===== config.mk =====
export PLATFORM = ihp-sg13g2
export DESIGN_NAME = fp32_div_mean
export DESIGN_NICKNAME = d
export VERILOG_FILES = /design/src/rtl/fp32_div_mean.sv
export SDC_FILE = /design/constraint.sdc
export NUM_CORES = 1
export LEC_CHECK = 0
export BUFFER_PORTS_ARGS = -buffer_cell sg13g2_buf_2
export CORE_UTILIZATION = 31
export CTS_BUF_LIST = sg13g2_buf_4
export DETAILED_ROUTE_END_ITERATION = 7
export PLACE_DENSITY = 0.5
export RECOVER_POWER = 50
export SYNTH_ARGS = -nofsm -noshare
export SYNTH_HDL_FRONTEND = slang
export SYNTH_SLANG_ARGS = --single-unit

===== constraint.sdc =====
create_clock -name clk -period 6.9 [get_ports clk]
set_input_delay 1.035 -clock clk [delete_from_list [all_inputs] [get_ports clk]]
set_output_delay 1.035 -clock clk [all_outputs]
set_load 0.01 [all_outputs]

===== src/rtl/fp32_div_mean.sv =====
// fp32_div_mean: multicycle fp32 divide (x/y) / mean ((x+y)/2) engine for the Heron sqrt loop.
// Optional macro FP32_DIVMEAN_RNE_EN selects round-to-nearest-even; default truncates toward zero.
module fp32_div_mean (
  input  logic        clk,
  input  logic        rst,
  input  logic        op,
  input  logic [31:0] x,
  input  logic [31:0] y,
  output logic        rdy,
  output logic [31:0] result
);
  localparam logic [31:0] QNAN = 32'h7FC0_0000;

  typedef enum logic [1:0] {IDLE, LOAD, RUN, DONE} state_t;
  typedef struct packed {
    logic        sgn;
    logic [7:0]  exp;
    logic [23:0] man;
  } fp_t;

  // Denormals flush to signed zero: exponent 0 means mantissa 0.
  function automatic fp_t unpack(input logic [31:0] v);
    fp_t u;
    u.sgn = v[31];
    if (v[30:23] == 8'd0) begin
      u.exp = 8'd0;
      u.man = 24'd0;
    end else begin
      u.exp = v[30:23];
      u.man = {1'b1, v[22:0]};
    end
    return u;
  endfunction

  function automatic logic [9:0] rca10(input logic [9:0] a, input logic [9:0] b, input logic ci);
    logic [9:0] s;
    logic       c;
    c = ci;
    for (int i = 0; i < 10; i++) begin
      s[i] = a[i] ^ b[i] ^ c;
      c    = (a[i] & b[i]) | (c & (a[i] ^ b[i]));
    end
    return s;
  endfunction

  state_t      state, state_nx;
  logic [4:0]  cnt;
  logic        op_q, last;
  fp_t         xq, yq;
  logic        spc_q;
  logic [31:0] spc_v_q;
  logic [25:0] rem;
  logic [23:0] dvs;
  logic [24:0] quo;
  logic [9:0]  e_q;
  logic        sgn_q, sub_q, zs_q;
  logic [26:0] ma_al, mb_al;
  logic [23:0] nm_man;
  logic        nm_g, nm_s, nm_zero;

  // operand classification and special-case results
  fp_t         ux, uy;
  logic        xz, yz, xi, yi, xn, yn, spc_c;
  logic [31:0] spc_v_c;

  assign ux = unpack(x);
  assign uy = unpack(y);
  assign xz = (x[30:23] == 8'd0);
  assign yz = (y[30:23] == 8'd0);
  assign xi = (&x[30:23]) & ~(|x[22:0]);
  assign yi = (&y[30:23]) & ~(|y[22:0]);
  assign xn = (&x[30:23]) & (|x[22:0]);
  assign yn = (&y[30:23]) & (|y[22:0]);

  always_comb begin
    spc_c   = 1'b1;
    spc_v_c = QNAN;
    if (xn || yn) spc_v_c = QNAN;
    else if (!op) begin
      if ((xz && yz) || (xi && yi)) spc_v_c = QNAN;
      else if (xi || yz)            spc_v_c = {x[31] ^ y[31], 31'h7F80_0000};
      else if (xz || yi)            spc_v_c = {x[31] ^ y[31], 31'd0};
      else                          spc_c   = 1'b0;
    end else begin
      if (xi && yi && (x[31] != y[31])) spc_v_c = QNAN;
      else if (xi)                      spc_v_c = x;
      else if (yi)                      spc_v_c = y;
      else                              spc_c   = 1'b0;
    end
  end

  // restoring-division trial subtract; after the last step it also yields the extra guard bit
  logic        d_ge;
  logic [25:0] d_sub;
  assign d_sub = rem - {2'b0, dvs};
  assign d_ge  = (rem >= {2'b0, dvs});

  // mean alignment: smaller magnitude shifted right, lost bits folded into sticky
  logic        x_big;
  fp_t         ua, ub;
  logic [7:0]  ediff;
  logic [4:0]  dsh;
  logic [53:0] sh;
  assign x_big = {xq.exp, xq.man} >= {yq.exp, yq.man};
  assign ua    = x_big ? xq : yq;
  assign ub    = x_big ? yq : xq;
  assign ediff = ua.exp - ub.exp;
  assign dsh   = (ediff > 8'd30) ? 5'd30 : ediff[4:0];
  assign sh    = {ub.man, 30'd0} >> dsh;

  logic [27:0] sum;
  logic [4:0]  lz;
  logic [26:0] nm27, shl;
  logic [9:0]  e_n;
  assign sum = sub_q ? ({1'b0, ma_al} - {1'b0, mb_al}) : ({1'b0, ma_al} + {1'b0, mb_al});

  always_comb begin
    lz = 5'd0;
    for (int i = 0; i < 27; i++) if (sum[i]) lz = 5'(26 - i);
  end

  assign shl  = sum[26:0] << lz;
  assign nm27 = sum[27] ? {sum[27:2], sum[1] | sum[0]} : shl;
  // exponent already includes the halving: carry-out (+1-1) or e - lz - 1
  assign e_n  = sum[27] ? e_q : rca10(e_q, ~{5'd0, lz}, 1'b0);

  logic [24:0] rm;
  logic        inc;
  logic [9:0]  er;
  logic [31:0] res_c;
  logic        unused_bits;

  always_comb begin
`ifdef FP32_DIVMEAN_RNE_EN
    inc = nm_g & (nm_s | nm_man[0]);
`else
    inc = 1'b0;
`endif
    rm = {1'b0, nm_man} + {24'd0, inc};
    er = rm[24] ? rca10(e_q, 10'd0, 1'b1) : e_q;
    if (nm_zero) res_c = {sgn_q, 31'd0};
    else if ($signed(er) >= $signed(10'sd255))
`ifdef FP32_DIVMEAN_RNE_EN
      res_c = {sgn_q, 31'h7F80_0000};
`else
      res_c = {sgn_q, 31'h7F7F_FFFF};
`endif
    else if ($signed(er) <= $signed(10'sd0)) res_c = {sgn_q, 31'd0};
    else res_c = {sgn_q, er[7:0], rm[22:0]};
  end

  assign unused_bits = rm[23] ^ nm_g ^ nm_s;

  assign last = op_q ? (cnt == 5'd2) : (cnt == 5'd26);

  always_ff @(posedge clk or posedge rst) begin
    if (rst) state <= LOAD;
    else     state <= state_nx;
  end

  always_comb begin
    state_nx = state;
    case (state)
      LOAD:    state_nx = RUN;
      RUN:     if (last) state_nx = DONE;
      default: state_nx = state;
    endcase
  end

  always_ff @(posedge clk or posedge rst) begin
    if (rst) begin
      cnt <= '0; op_q <= 1'b0; xq <= '0; yq <= '0;
      spc_q <= 1'b0; spc_v_q <= '0;
      rem <= '0; dvs <= '0; quo <= '0; e_q <= '0;
      sgn_q <= 1'b0; sub_q <= 1'b0; zs_q <= 1'b0;
      ma_al <= '0; mb_al <= '0;
      nm_man <= '0; nm_g <= 1'b0; nm_s <= 1'b0; nm_zero <= 1'b0;
      rdy <= 1'b0; result <= '0;
    end else begin
      case (state)
        LOAD: begin
          op_q    <= op;
          xq      <= ux;
          yq      <= uy;
          spc_q   <= spc_c;
          spc_v_q <= spc_v_c;
          rem     <= {2'b0, ux.man};
          dvs     <= uy.man;
          quo     <= '0;
          e_q     <= rca10(rca10({2'b0, ux.exp}, ~{2'b0, uy.exp}, 1'b1), 10'd127, 1'b0);
          sgn_q   <= ux.sgn ^ uy.sgn;
          cnt     <= '0;
        end
        RUN: begin
          cnt <= cnt + 5'd1;
          if (!op_q) begin
            if (cnt < 5'd25) begin
              quo <= {quo[23:0], d_ge};
              rem <= d_ge ? (d_sub << 1) : (rem << 1);
            end else if (cnt == 5'd25) begin
              nm_zero <= 1'b0;
              if (quo[24]) begin
                nm_man <= quo[24:1];
                nm_g   <= quo[0];
                nm_s   <= |rem;
              end else begin
                nm_man <= quo[23:0];
                nm_g   <= d_ge;
                nm_s   <= |(d_ge ? d_sub : rem);
                e_q    <= rca10(e_q, 10'h3FF, 1'b0);
              end
            end
          end else if (cnt == 5'd0) begin
            ma_al <= {ua.man, 3'd0};
            mb_al <= {sh[53:28], sh[27] | (|sh[26:0])};
            e_q   <= {2'b0, ua.exp};
            sgn_q <= ua.sgn;
            sub_q <= ua.sgn ^ ub.sgn;
            zs_q  <= xq.sgn & yq.sgn;
          end else if (cnt == 5'd1) begin
            nm_man  <= nm27[26:3];
            nm_g    <= nm27[2];
            nm_s    <= |nm27[1:0];
            nm_zero <= (sum == 28'd0);
            e_q     <= e_n;
            if (sum == 28'd0) sgn_q <= zs_q;
          end
          if (last) begin
            rdy    <= 1'b1;
            result <= spc_q ? spc_v_q : res_c;
          end
        end
        default: ;
      endcase
    end
  end
endmodule


## Yosys cells after proc, flatten, opt, wreduce, memory -nomap -nowiden

Index checks and enable logic that the tools add are counted.

| word-level totals | value |
|---|---|
| output and inout port bits | 33 |
| bits in registers | 279 |
| logic and storage cells | 334 |

| cells by class | value |
|---|---|
| magnitude comparators | 6 |
| reduce and logical (&&, ||, !) cells | 25 |
| equal/unequal tests | 21 |
| muxes and demuxes | 89 |
| bitwise gates (word level) | 163 |
| shift operators | 2 |
| $add $sub $neg | 5 |

Operators by type and width:

| operator | count |
|---|---|
| two-way mux 32 bit | 11 |
| two-way mux 5 bit | 28 |
| two-way mux 23 bit | 6 |
| two-way mux 26 bit | 4 |
| two-way mux 31 bit | 3 |
| two-way mux 10 bit | 7 |
| two-way mux 33 bit | 2 |
| bitwise XOR 1 bit | 56 |
| bitwise AND 1 bit | 54 |
| >> shifter 54 x 5 -> 54 bit | 1 |
| one-hot mux 26 bit (2 select lines) | 1 |
| two-way mux 25 bit | 2 |
| one-hot mux 25 bit (2 select lines) | 1 |
| OR reduction 23 bit | 2 |
| greater-or-equal comparator 32 bit | 1 |
| bitwise OR 1 bit | 32 |
| adder 27 x 27 -> 28 bit | 1 |
| zero test 28 bit | 1 |
| two-way mux 28 bit | 1 |
| subtractor 27 x 27 -> 28 bit | 1 |
| OR reduction 27 bit | 1 |
| left shift 27 x 5 -> 26 bit | 1 |
| greater-or-equal comparator 26 x 24 -> 1 bit | 1 |
| subtractor 25 x 24 -> 25 bit | 1 |
| 36 further kinds | 92 |

## Depth between registers and ports, before layout

Gate-level depths: netlist (run 1).

| logic depth | value |
|---|---|
| word-level depth | 53 |
| gate-level depth with buffers | 26 |
| depth with buffers taken out | 17 |

## Worst setup path before layout (run 1)

Ideal clock, no wire load.

| path | value |
|---|---|
| kind | reg-to-reg |
| from | reg yq[25] (netlist bit) |
| to | reg mb_al[0] |
| path slack | 3.636 ns |
| clock period less this slack | 3.264 ns |
| arrival | 3.136 ns |
| stages on the path, launching flop included | 25 |
| library setup time | 0.128 ns |
| path buffers | 7 |
| path through | dfrbpq_1 -> buf_4 -> xnor2_1 -> buf_4 -> nand4_1 -> nor4_1 -> nand4_1 -> a221oi_1 -> or4_1 -> buf_8 -> mux2_1 -> buf_4 -> nor4_1 -> a221oi_1 -> buf_4 -> a221oi_1 -> buf_8 -> buf_8 -> mux4_1 -> mux2_1 -> mux2_2 -> nor4_1 -> nand4_1 -> o21ai_1 -> a22oi_1 |

| between the ends | value |
|---|---|
| word-level cells in the longest chain between the ends | 8 |
| elaborated cells between the ends (all ways) | 9 |
| those cells by class | 1 x add/sub; 2 x order compare; 1 x shift; 3 x mux; 1 x bitwise; 1 x reduce/logical |

RTL lines:

| what | RTL line | source |
|---|---|---|
| from (decl) | 49 | `fp_t xq, yq;` |
| from (signal assigned) | 184 | `yq <= uy;` |
| greater-or-equal comparator 32 bit | 104 | `assign x_big = {xq.exp, xq.man} >= {yq.exp, yq.man};` |
| two-way mux 33 bit, on equally long branches | 105, 106 |  |
| subtractor 8 bit | 107 | `assign ediff = ua.exp - ub.exp;` |
| greater-than comparator 8 x 5 -> 1 bit | 108 | `assign dsh = (ediff > 8'd30) ? 5'd30 : ediff[4:0];` |
| two-way mux 5 bit | 108 |  |
| >> shifter 54 x 5 -> 54 bit (*) | 109 | `assign sh = {ub.man, 30'd0} >> dsh;` |
| OR reduction 27 bit | 215 | `mb_al <= {sh[53:28], sh[27] \| (\|sh[26:0])};` |
| bitwise OR 1 bit (*) | 215 |  |
| to (signal assigned) | 215 |  |
| to (decl) | 57 | `logic [26:0] ma_al, mb_al;` |

Every way passes the cells marked *; elsewhere a longest branch is shown, timed or not.
A chain may end at the register's enable or synchronous reset.

==> summary.txt, run 1 <==
Pwr
  • Flop pwr share: 33.8%
  • PwrDens: 202.7 mW/mm^2
  • Psw: 3.451 mW
  • Leak pwr: 5670 nW
  • Gate power share: 56.6%
  • VDD IR max: 7.670 mV
  • Clk pwr share: 9.6%
  • Internal: 4.788 mW
  • Switch share: 41.86%

Floorplanning
  • Core footprint: 0.1296 mm^2
  • Well tap count: 0
  • Overall die height: 396.5 um
  • Floorplan row count: 95
  • Die Wd: 396.5 um
  • Die area: 0.1572 mm^2
  • Ports: 100
  • Starting density of the core: 31.26%

Clocking
  • Worst skew pair latency: 0.46 ns
  • Root buffer cell: buf_4
  • Sink Count: 250
  • CTS clock-pin slew for the worst setup and hold paths: 0.05 ns
  • CTS H-tree depth: 3
  • CTS Buf Count: 59
  • CTS resizes: 0
  • Max Root-Sink Buffers: 3
  • Setup Buffers After CTS: 0
  • # hold bufs at CTS: 0
  • CTS tree: built

Synthesis
  • Main flop type after synthesis: dfrbpq_1
  • Post-synthesis sequential area ratio: 30.23%
  • Synth top area share: 30.23%
  • Synth Net Count: 3076
  • Largest family of logic cells by synthesized area: simple AND/OR/NAND/NOR gates
  • Mapped cell area: 0.04052 mm^2
  • Mapped Cells: 3009
  • Syn_area_per_cell: 13.47 um^2
  • Synth top area cells: dfrbpq_1 (30%), o21ai_1 (7.7%), mux2_1 (5.9%)
  • Post-synthesis compound-gate area fraction: 18.90%
  • XOR/XNOR Fraction of Synth Area: 4.550%
  • Top post-synthesis cells by count: o21ai_1 (343), buf_1 (279), nand2_1 (259)
  • Synth warnings: 1
  • Synthesis-stage register bit count: 250
  • Netlist cell types: 38
  • Simple-gate share of the synthesized area: 24.38%
  • Most numerous cell in the Yosys netlist: o21ai_1
  • Multiplexer share of the synthesized area: 10.57%
  • Largest area contributor in the netlist: dfrbpq_1

Placement
  • DP Wirelength: 82800 um
  • Placement Setup Slack: 2.141 ns
  • PortBufs: 99
  • Routability Congestion: 0.4959

Finish
  • Ant. Diodes: 0
  • Area growth syn-to-layout: 0.3717%
  • Fill cell total of the finished layout: 8896
  • Storage cell area: 0.01225 mm^2
  • Total Nets Final: 3081
  • Multi-input gate area: 0.02367 mm^2
  • Fraction of final layout cells sized beyond drive strength 1: 5.543%

Worst hold path
  • Min-Delay Path Class: reg2reg
  • Worst hold path stage count: 2

Timing
  • Rel. slew slack: 72.29%
  • Final worst slack: 2.092 ns
  • Final Setup Violations: 0
  • Max-fanout violation count: 0
  • Final hold vios: 0
  • Period utilisation layout: 69.69%
  • Clock Skew: 0.03828 ns
  • Fmax: 208.0 MHz
  • Final min period: 4.808 ns
  • RSZ-0062 raised after global routing: false
  • Pins Over Slew Limit: 0
  • Worst slew pin tran: 0.6948 ns
  • Final TNS setup: 0 ns

Drt
  • Initial DRC count: 1099
  • WL per Instance: 33.18 um
  • Final wirelength: 101200 um
  • Via-per-instance ratio: 6.975
  • Routed Antenna Nets: 0
  • DRC viols: 0
  • Via count: 21270
  • Detailed-router iteration count before antenna repair: 5

Critical path
  • Critical Setup Path Class: reg2reg
  • R2R depth: 21
  • Worst Setup Start Kind: flip-flop
  • Critical Path End Type: flip-flop
  • Critical path arrival: 5.14 ns
  • Maximum fanout along the worst path: 8
  • Worst Path Required: 7.24 ns

Flow run
  • Max-cap violations: 0

Global routing
  • Vias in the first global route: 21640
  • First-pass GRT wire length: 153000 um
  • Largest net degree at the start of global routing: 9
  • Total gr overflow: 0
  • Total Routing Usage GR: 8.175%
  • Initial antenna violation count: 1

Outcome
  • Status: finished clean
-- power groups by stage --
| stage | clock network [mW] | registers (mW) | logic (mW) |
|---|---|---|---|
| floorplan | 0 | 2.66 | 3.88 |
| global placement | 0 | 2.81 | 4.65 |
| detailed placement | 0 | 2.82 | 4.62 |
| CTS | 0.793 | 2.79 | 4.64 |
| global route | 0.861 | 2.83 | 5.10 |
| finish | 0.795 | 2.79 | 4.66 |
-- flip-flops by register name (all words and copies together) (netlist names) --
signal and cells:
rdy 1, sgn_q 1, yq 9, dvs 24
nm_man 23, xq 33, e_q 10, op_q 1
spc_q 1, nm_zero 1, zs_q 1, rem 26
mb_al 27, cnt 5, state 2, result 32
sub_q 1, quo 25, ma_al 24, spc_v_q 3
-- final cells by class --
type / count / share of cell area (%)
Sequential cell: 250 / 30.11
Inverter: 170 / 2.275
Clock inverter: 31 / 0.5532
Clock buffer: 65 / 2.320
Multi-Input combinational cell: 2183 / 58.19
Timing Repair Buffer: 350 / 6.545
-- path summary, 6_finish.rpt --
check / startpoint / to / slack, ns
min in group asynchronous: rst / spc_v_q[22]$_DFFE_PP0P_ / 0.87
hold / removal: result[19]$_DFFE_PP0P_ / result[19]$_DFFE_PP0P_ / 0.28
hold reg to reg: result[19]$_DFFE_PP0P_ / result[19]$_DFFE_PP0P_ / 0.28
setup / recovery: dvs[10]$_DFFE_PP0P_ / mb_al[0]$_DFFE_PP0P_ / 2.09
max in group asynchronous: rst / rem[0]$_DFFE_PP0P_ / 4.42
setup reg to reg: dvs[10]$_DFFE_PP0P_ / mb_al[0]$_DFFE_PP0P_ / 2.09
-- layout by cell type, fill, tap and decap left out, types with 84 or more instances in the layout --
cell | netlist | routed
inv_1 | 170 | 186
nor3_1 | 93 | 93
nand2b_1 | 98 | 98
xnor2_1 | 97 | 97
nand3_1 | 98 | 98
mux2_1 | 132 | 132
dfrbpq_1 | 250 | 250
buf_1 | 279 | 286
a21oi_1 | 199 | 199
a22oi_1 | 84 | 84
o21ai_1 | 343 | 343
nor2_1 | 222 | 222
nand2_1 | 259 | 259
-- layer usage --
layer / global-route usage [%] / wire (um) / vias to the layer above
Metal1: - / - / 10660
Metal2: 18.93 / 49880 / 10160
Metal3: 14.13 / 48320 / 441
Metal4: 0.03719 / 2948 / 4
Metal5: 0 / 33 / -
-- cells by family after synthesis --
logic type / count (synthesis)
AOI/OAI and AO/OA: 759
xor gates and xnor gates: 127
buffers and inverters: 576
DFF: 250
muxes: 182
and+or+nand+nor: 1115
-- worst max-delay path: stages (launching register included) --
cell	delay (ns)
dfrbpq_1	0.24
buf_1	0.16
inv_1	0.13
nand4_1	0.07
nand4_1	0.20
a221oi_1	0.28
a221oi_1	0.15
nor4_1	0.54
buf_1	0.26
a21oi_1	0.08
nor4_1	0.16
a221oi_1	0.14
a221oi_1	0.46
buf_4	0.29
buf_1	0.33
mux4_1	0.35
mux2_1	0.19
mux4_1	0.21
nor3_1	0.12
nand4_1	0.13
o21ai_1	0.12
a22oi_1	0.07
-- metrics by stage --
step                cell area (um^2)  util [%]  std cells  total power [mW]  hold WS, ns
finish                         40670     31.38       3049             8.245       0.2808
global route                   40670     31.38       3049             8.793       0.2961
detailed placement             39570     30.52       2953             7.435       0.2765
floorplan                      40520         -       3009             6.537       0.2633
global placement               39570     30.52       2953             7.463       0.2748
CTS                            40740     31.43       3049             8.226       0.2882
Power figures use the tool's default switching activity.
==> run 2: changes to the inputs <==
Settings changed: ABC_AREA set to 1.
Clock period 6.9 ns to 4.5 ns, I/O delays scaled along.
==> run 2 against run 1 <==
Sequential power is 48% higher. Power rose by 35%. Combinational power up 25%. Clock power up 51%.
==> summary.txt, run 2 <==
Pwr
  • Gate power share: 52.1%
  • Total chip power: 11.16 mW
  • Switch share: 43.28%
  • Psw: 4.831 mW
  • VDD IR max: 10.27 mV
  • Flop pwr share: 37.1%
  • Clk pwr share: 10.8%
  • Internal: 6.325 mW
  • PwrDens: 295.7 mW/mm^2
  • Leak pwr: 4999 nW

Placement
  • PortBufs: 99
  • Routability Congestion: 0.5059
  • Placement Setup Slack: 0.3469 ns
  • Dpl cells: 3173
  • Area after DPL: 0.03658 mm^2
  • DP Wirelength: 74230 um

Critical path
  • Worst Path Required: 4.84 ns
  • Critical path arrival: 4.30 ns
  • Maximum fanout along the worst path: 8
  • Most used cell along the critical path: nand2_1
  • Slowest Stage Delay on Critical Path: 0.25 ns
  • Critical Path End Type: flip-flop
  • Worst Setup Start Kind: flip-flop
  • Slowest CP cell: dfrbpq_1
  • Critical Setup Path Class: reg2reg

Finish
  • Most common cell after layout, fill and taps aside: nand2_1
  • Final core utilization: 32.37%
  • Number of flip-flops in the largest register: 33
  • Ant. Diodes: 0
  • Largest Register: xq
  • Largest regs: xq: 33 flops, result: 32 flops, mb_al: 27 flops
  • Commonest cells after routing, fill and taps aside: nand2_1 (640), o21ai_1 (408), inv_1 (345)
  • Total Nets Final: 3302
  • Fraction of final layout cells sized beyond drive strength 1: 9.820%
  • Fin cells: 3269
  • Area growth syn-to-layout: 3.503%
  • Fin area: 0.03775 mm^2

Drt
  • Routed Antenna Nets: 0
  • Via count: 20060
  • Via-per-instance ratio: 6.137
  • Detailed-router iteration count before antenna repair: 5
  • Routed wl Metal3: 41490 um
  • Final wirelength: 89300 um
  • DRC viols: 0
  • WL per Instance: 27.32 um
  • Metal2 WL: 45510 um
  • Metal4 WL: 2268 um
  • Initial DRC count: 1018

Synthesis
  • Main flop type after synthesis: dfrbpq_1
  • Netlist cell types: 39
  • Synthesis-stage register bit count: 250
  • Synth top area share: 33.58%
  • Synth top area cells: dfrbpq_1 (34%), nand2_1 (13%), o21ai_1 (10%)
  • Mapped Cells: 3043
  • Synth warnings: 1
  • Top post-synthesis cells by count: nand2_1 (640), o21ai_1 (408), inv_1 (330)
  • Syn_area_per_cell: 11.98 um^2
  • Synth Net Count: 3110
  • Largest area contributor in the netlist: dfrbpq_1
  • Mapped cell area: 0.03647 mm^2
  • Most numerous cell in the Yosys netlist: nand2_1
  • Post-synthesis sequential area ratio: 33.58%

Timing
  • Fmax: 252.7 MHz
  • Max-fanout violation count: 0
  • Final min period: 3.957 ns
  • Final TNS setup: 0 ns
  • Worst slew pin tran: 0.7844 ns
  • Clock Skew: 0.02970 ns
  • Final worst slack: 0.5428 ns
  • Final hold vios: 0
  • Pins Over Slew Limit: 0
  • Final Setup Violations: 0
  • RSZ-0062 raised after global routing: false
  • Period utilisation layout: 87.94%
  • WHS: 0.2898 ns
  • Rel. slew slack: 68.72%

Clocking
  • Max Root-Sink Buffers: 3
  • # hold bufs at CTS: 0
  • Root buffer cell: buf_4
  • CTS clock-pin slew for the worst setup and hold paths: 0.05 ns
  • CTS H-tree depth: 3
  • CTS tree: built
  • Sink Count: 250
  • Worst skew pair latency: 0.46 ns
  • CTS Buf Count: 58

Global routing
  • Largest net degree at the start of global routing: 9
  • Initial antenna violation count: 0
  • Total Routing Usage GR: 8.077%
  • Vias in the first global route: 20530
  • First-pass GRT wire length: 136900 um
  • Total gr overflow: 0

Worst hold path
  • Min-Delay Path Class: reg2reg

Floorplanning
  • Well tap count: 0
  • Die area: 0.1429 mm^2
  • Ports: 100
  • Core footprint: 0.1166 mm^2
  • Starting density of the core: 31.28%
  • Die Wd: 378.0 um
  • Overall die height: 378.0 um
  • Floorplan row count: 90

Flow run
  • Max-cap violations: 0

Outcome
  • Status: finished clean
[run 2: cell types whose count changed after synthesis, sizes merged, moves of 48 or more]
cell	previous run	this run
buf	406	201
mux4	49	0
a21oi	203	251
inv	170	351
nor3	95	36
nand3	98	245
o21ai	343	408
a221oi	74	5
nand2	263	744
and2	58	7
nand2b	98	35
mux2	133	5
[run 2: kinds of logic after synthesis]
kind of cell,after synthesis,synth area share (%)
AND/OR/NAND/NOR,1414,31.74
buffers and inverters,555,12.34
XOR/XNOR,73,2.906
AO/OA/AOI/OAI,746,19.18
multiplexers,5,0.2488
flip-flops,250,33.58
[run 2: area by class of cell]
class | instances | area (um^2)
clock buffers | 65 | 943.5
clock inverters | 29 | 215.9
fillers | 8122 | 78850
inverters | 351 | 1996
multi-input cells | 2238 | 19730
flip-flops and latches | 250 | 12250
repair buffers | 336 | 2615
[run 2: path summary, 6_finish.rpt]
path | startpoint | end | slack, ns | depth (start not counted)
max | dvs[0]$_DFFE_PP0P_ | mb_al[0]$_DFFE_PP0P_ | 0.54 | 41
min in group asynchronous | rst | result[29]$_DFFE_PP0P_ | 0.72 | 2
max reg2reg | dvs[0]$_DFFE_PP0P_ | mb_al[0]$_DFFE_PP0P_ | 0.54 | 41
min | result[6]$_DFFE_PP0P_ | result[6]$_DFFE_PP0P_ | 0.29 | 2
max in group asynchronous | rst | result[9]$_DFFE_PP0P_ | 2.67 | 7
min reg2reg | result[6]$_DFFE_PP0P_ | result[6]$_DFFE_PP0P_ | 0.29 | 2
[run 2: routing by layer]
metal	GRT usage (%)	share of wire, %	vias up
Metal3	13.82	46	352
Metal1	-	-	10520
Metal5	0	0.025	-
Metal2	18.78	51	9178
Metal4	0.1143	2.5	8
[run 2: power by group through the flow]
| stage | registers, mW | logic (mW) | clock network [mW] |
|---|---|---|---|
| 2_1_floorplan | 4.09 | 4.58 | 0 |
| 3_3_place_gp | 4.18 | 5.81 | 0 |
| 3_5_place_dp | 4.18 | 5.79 | 0 |
| 4_1_cts | 4.15 | 5.81 | 1.22 |
| 5_1_grt | 4.20 | 6.57 | 1.34 |
| 6_report | 4.14 | 5.82 | 1.20 |
[run 2: critical path: cells and delay by family (launching register included)]
kind	cells	cell delay, ns
buf+inv	6	0.74
flops	1	0.25
xor+xnor	1	0.14
compound gates	3	0.33
simple gates	31	2.39
[run 2: timing repair]
item / in CTS / in global routing
setup endpoints to repair: 0 / 1
setup buffers: 0 / 2
resized for setup: 0 / 1
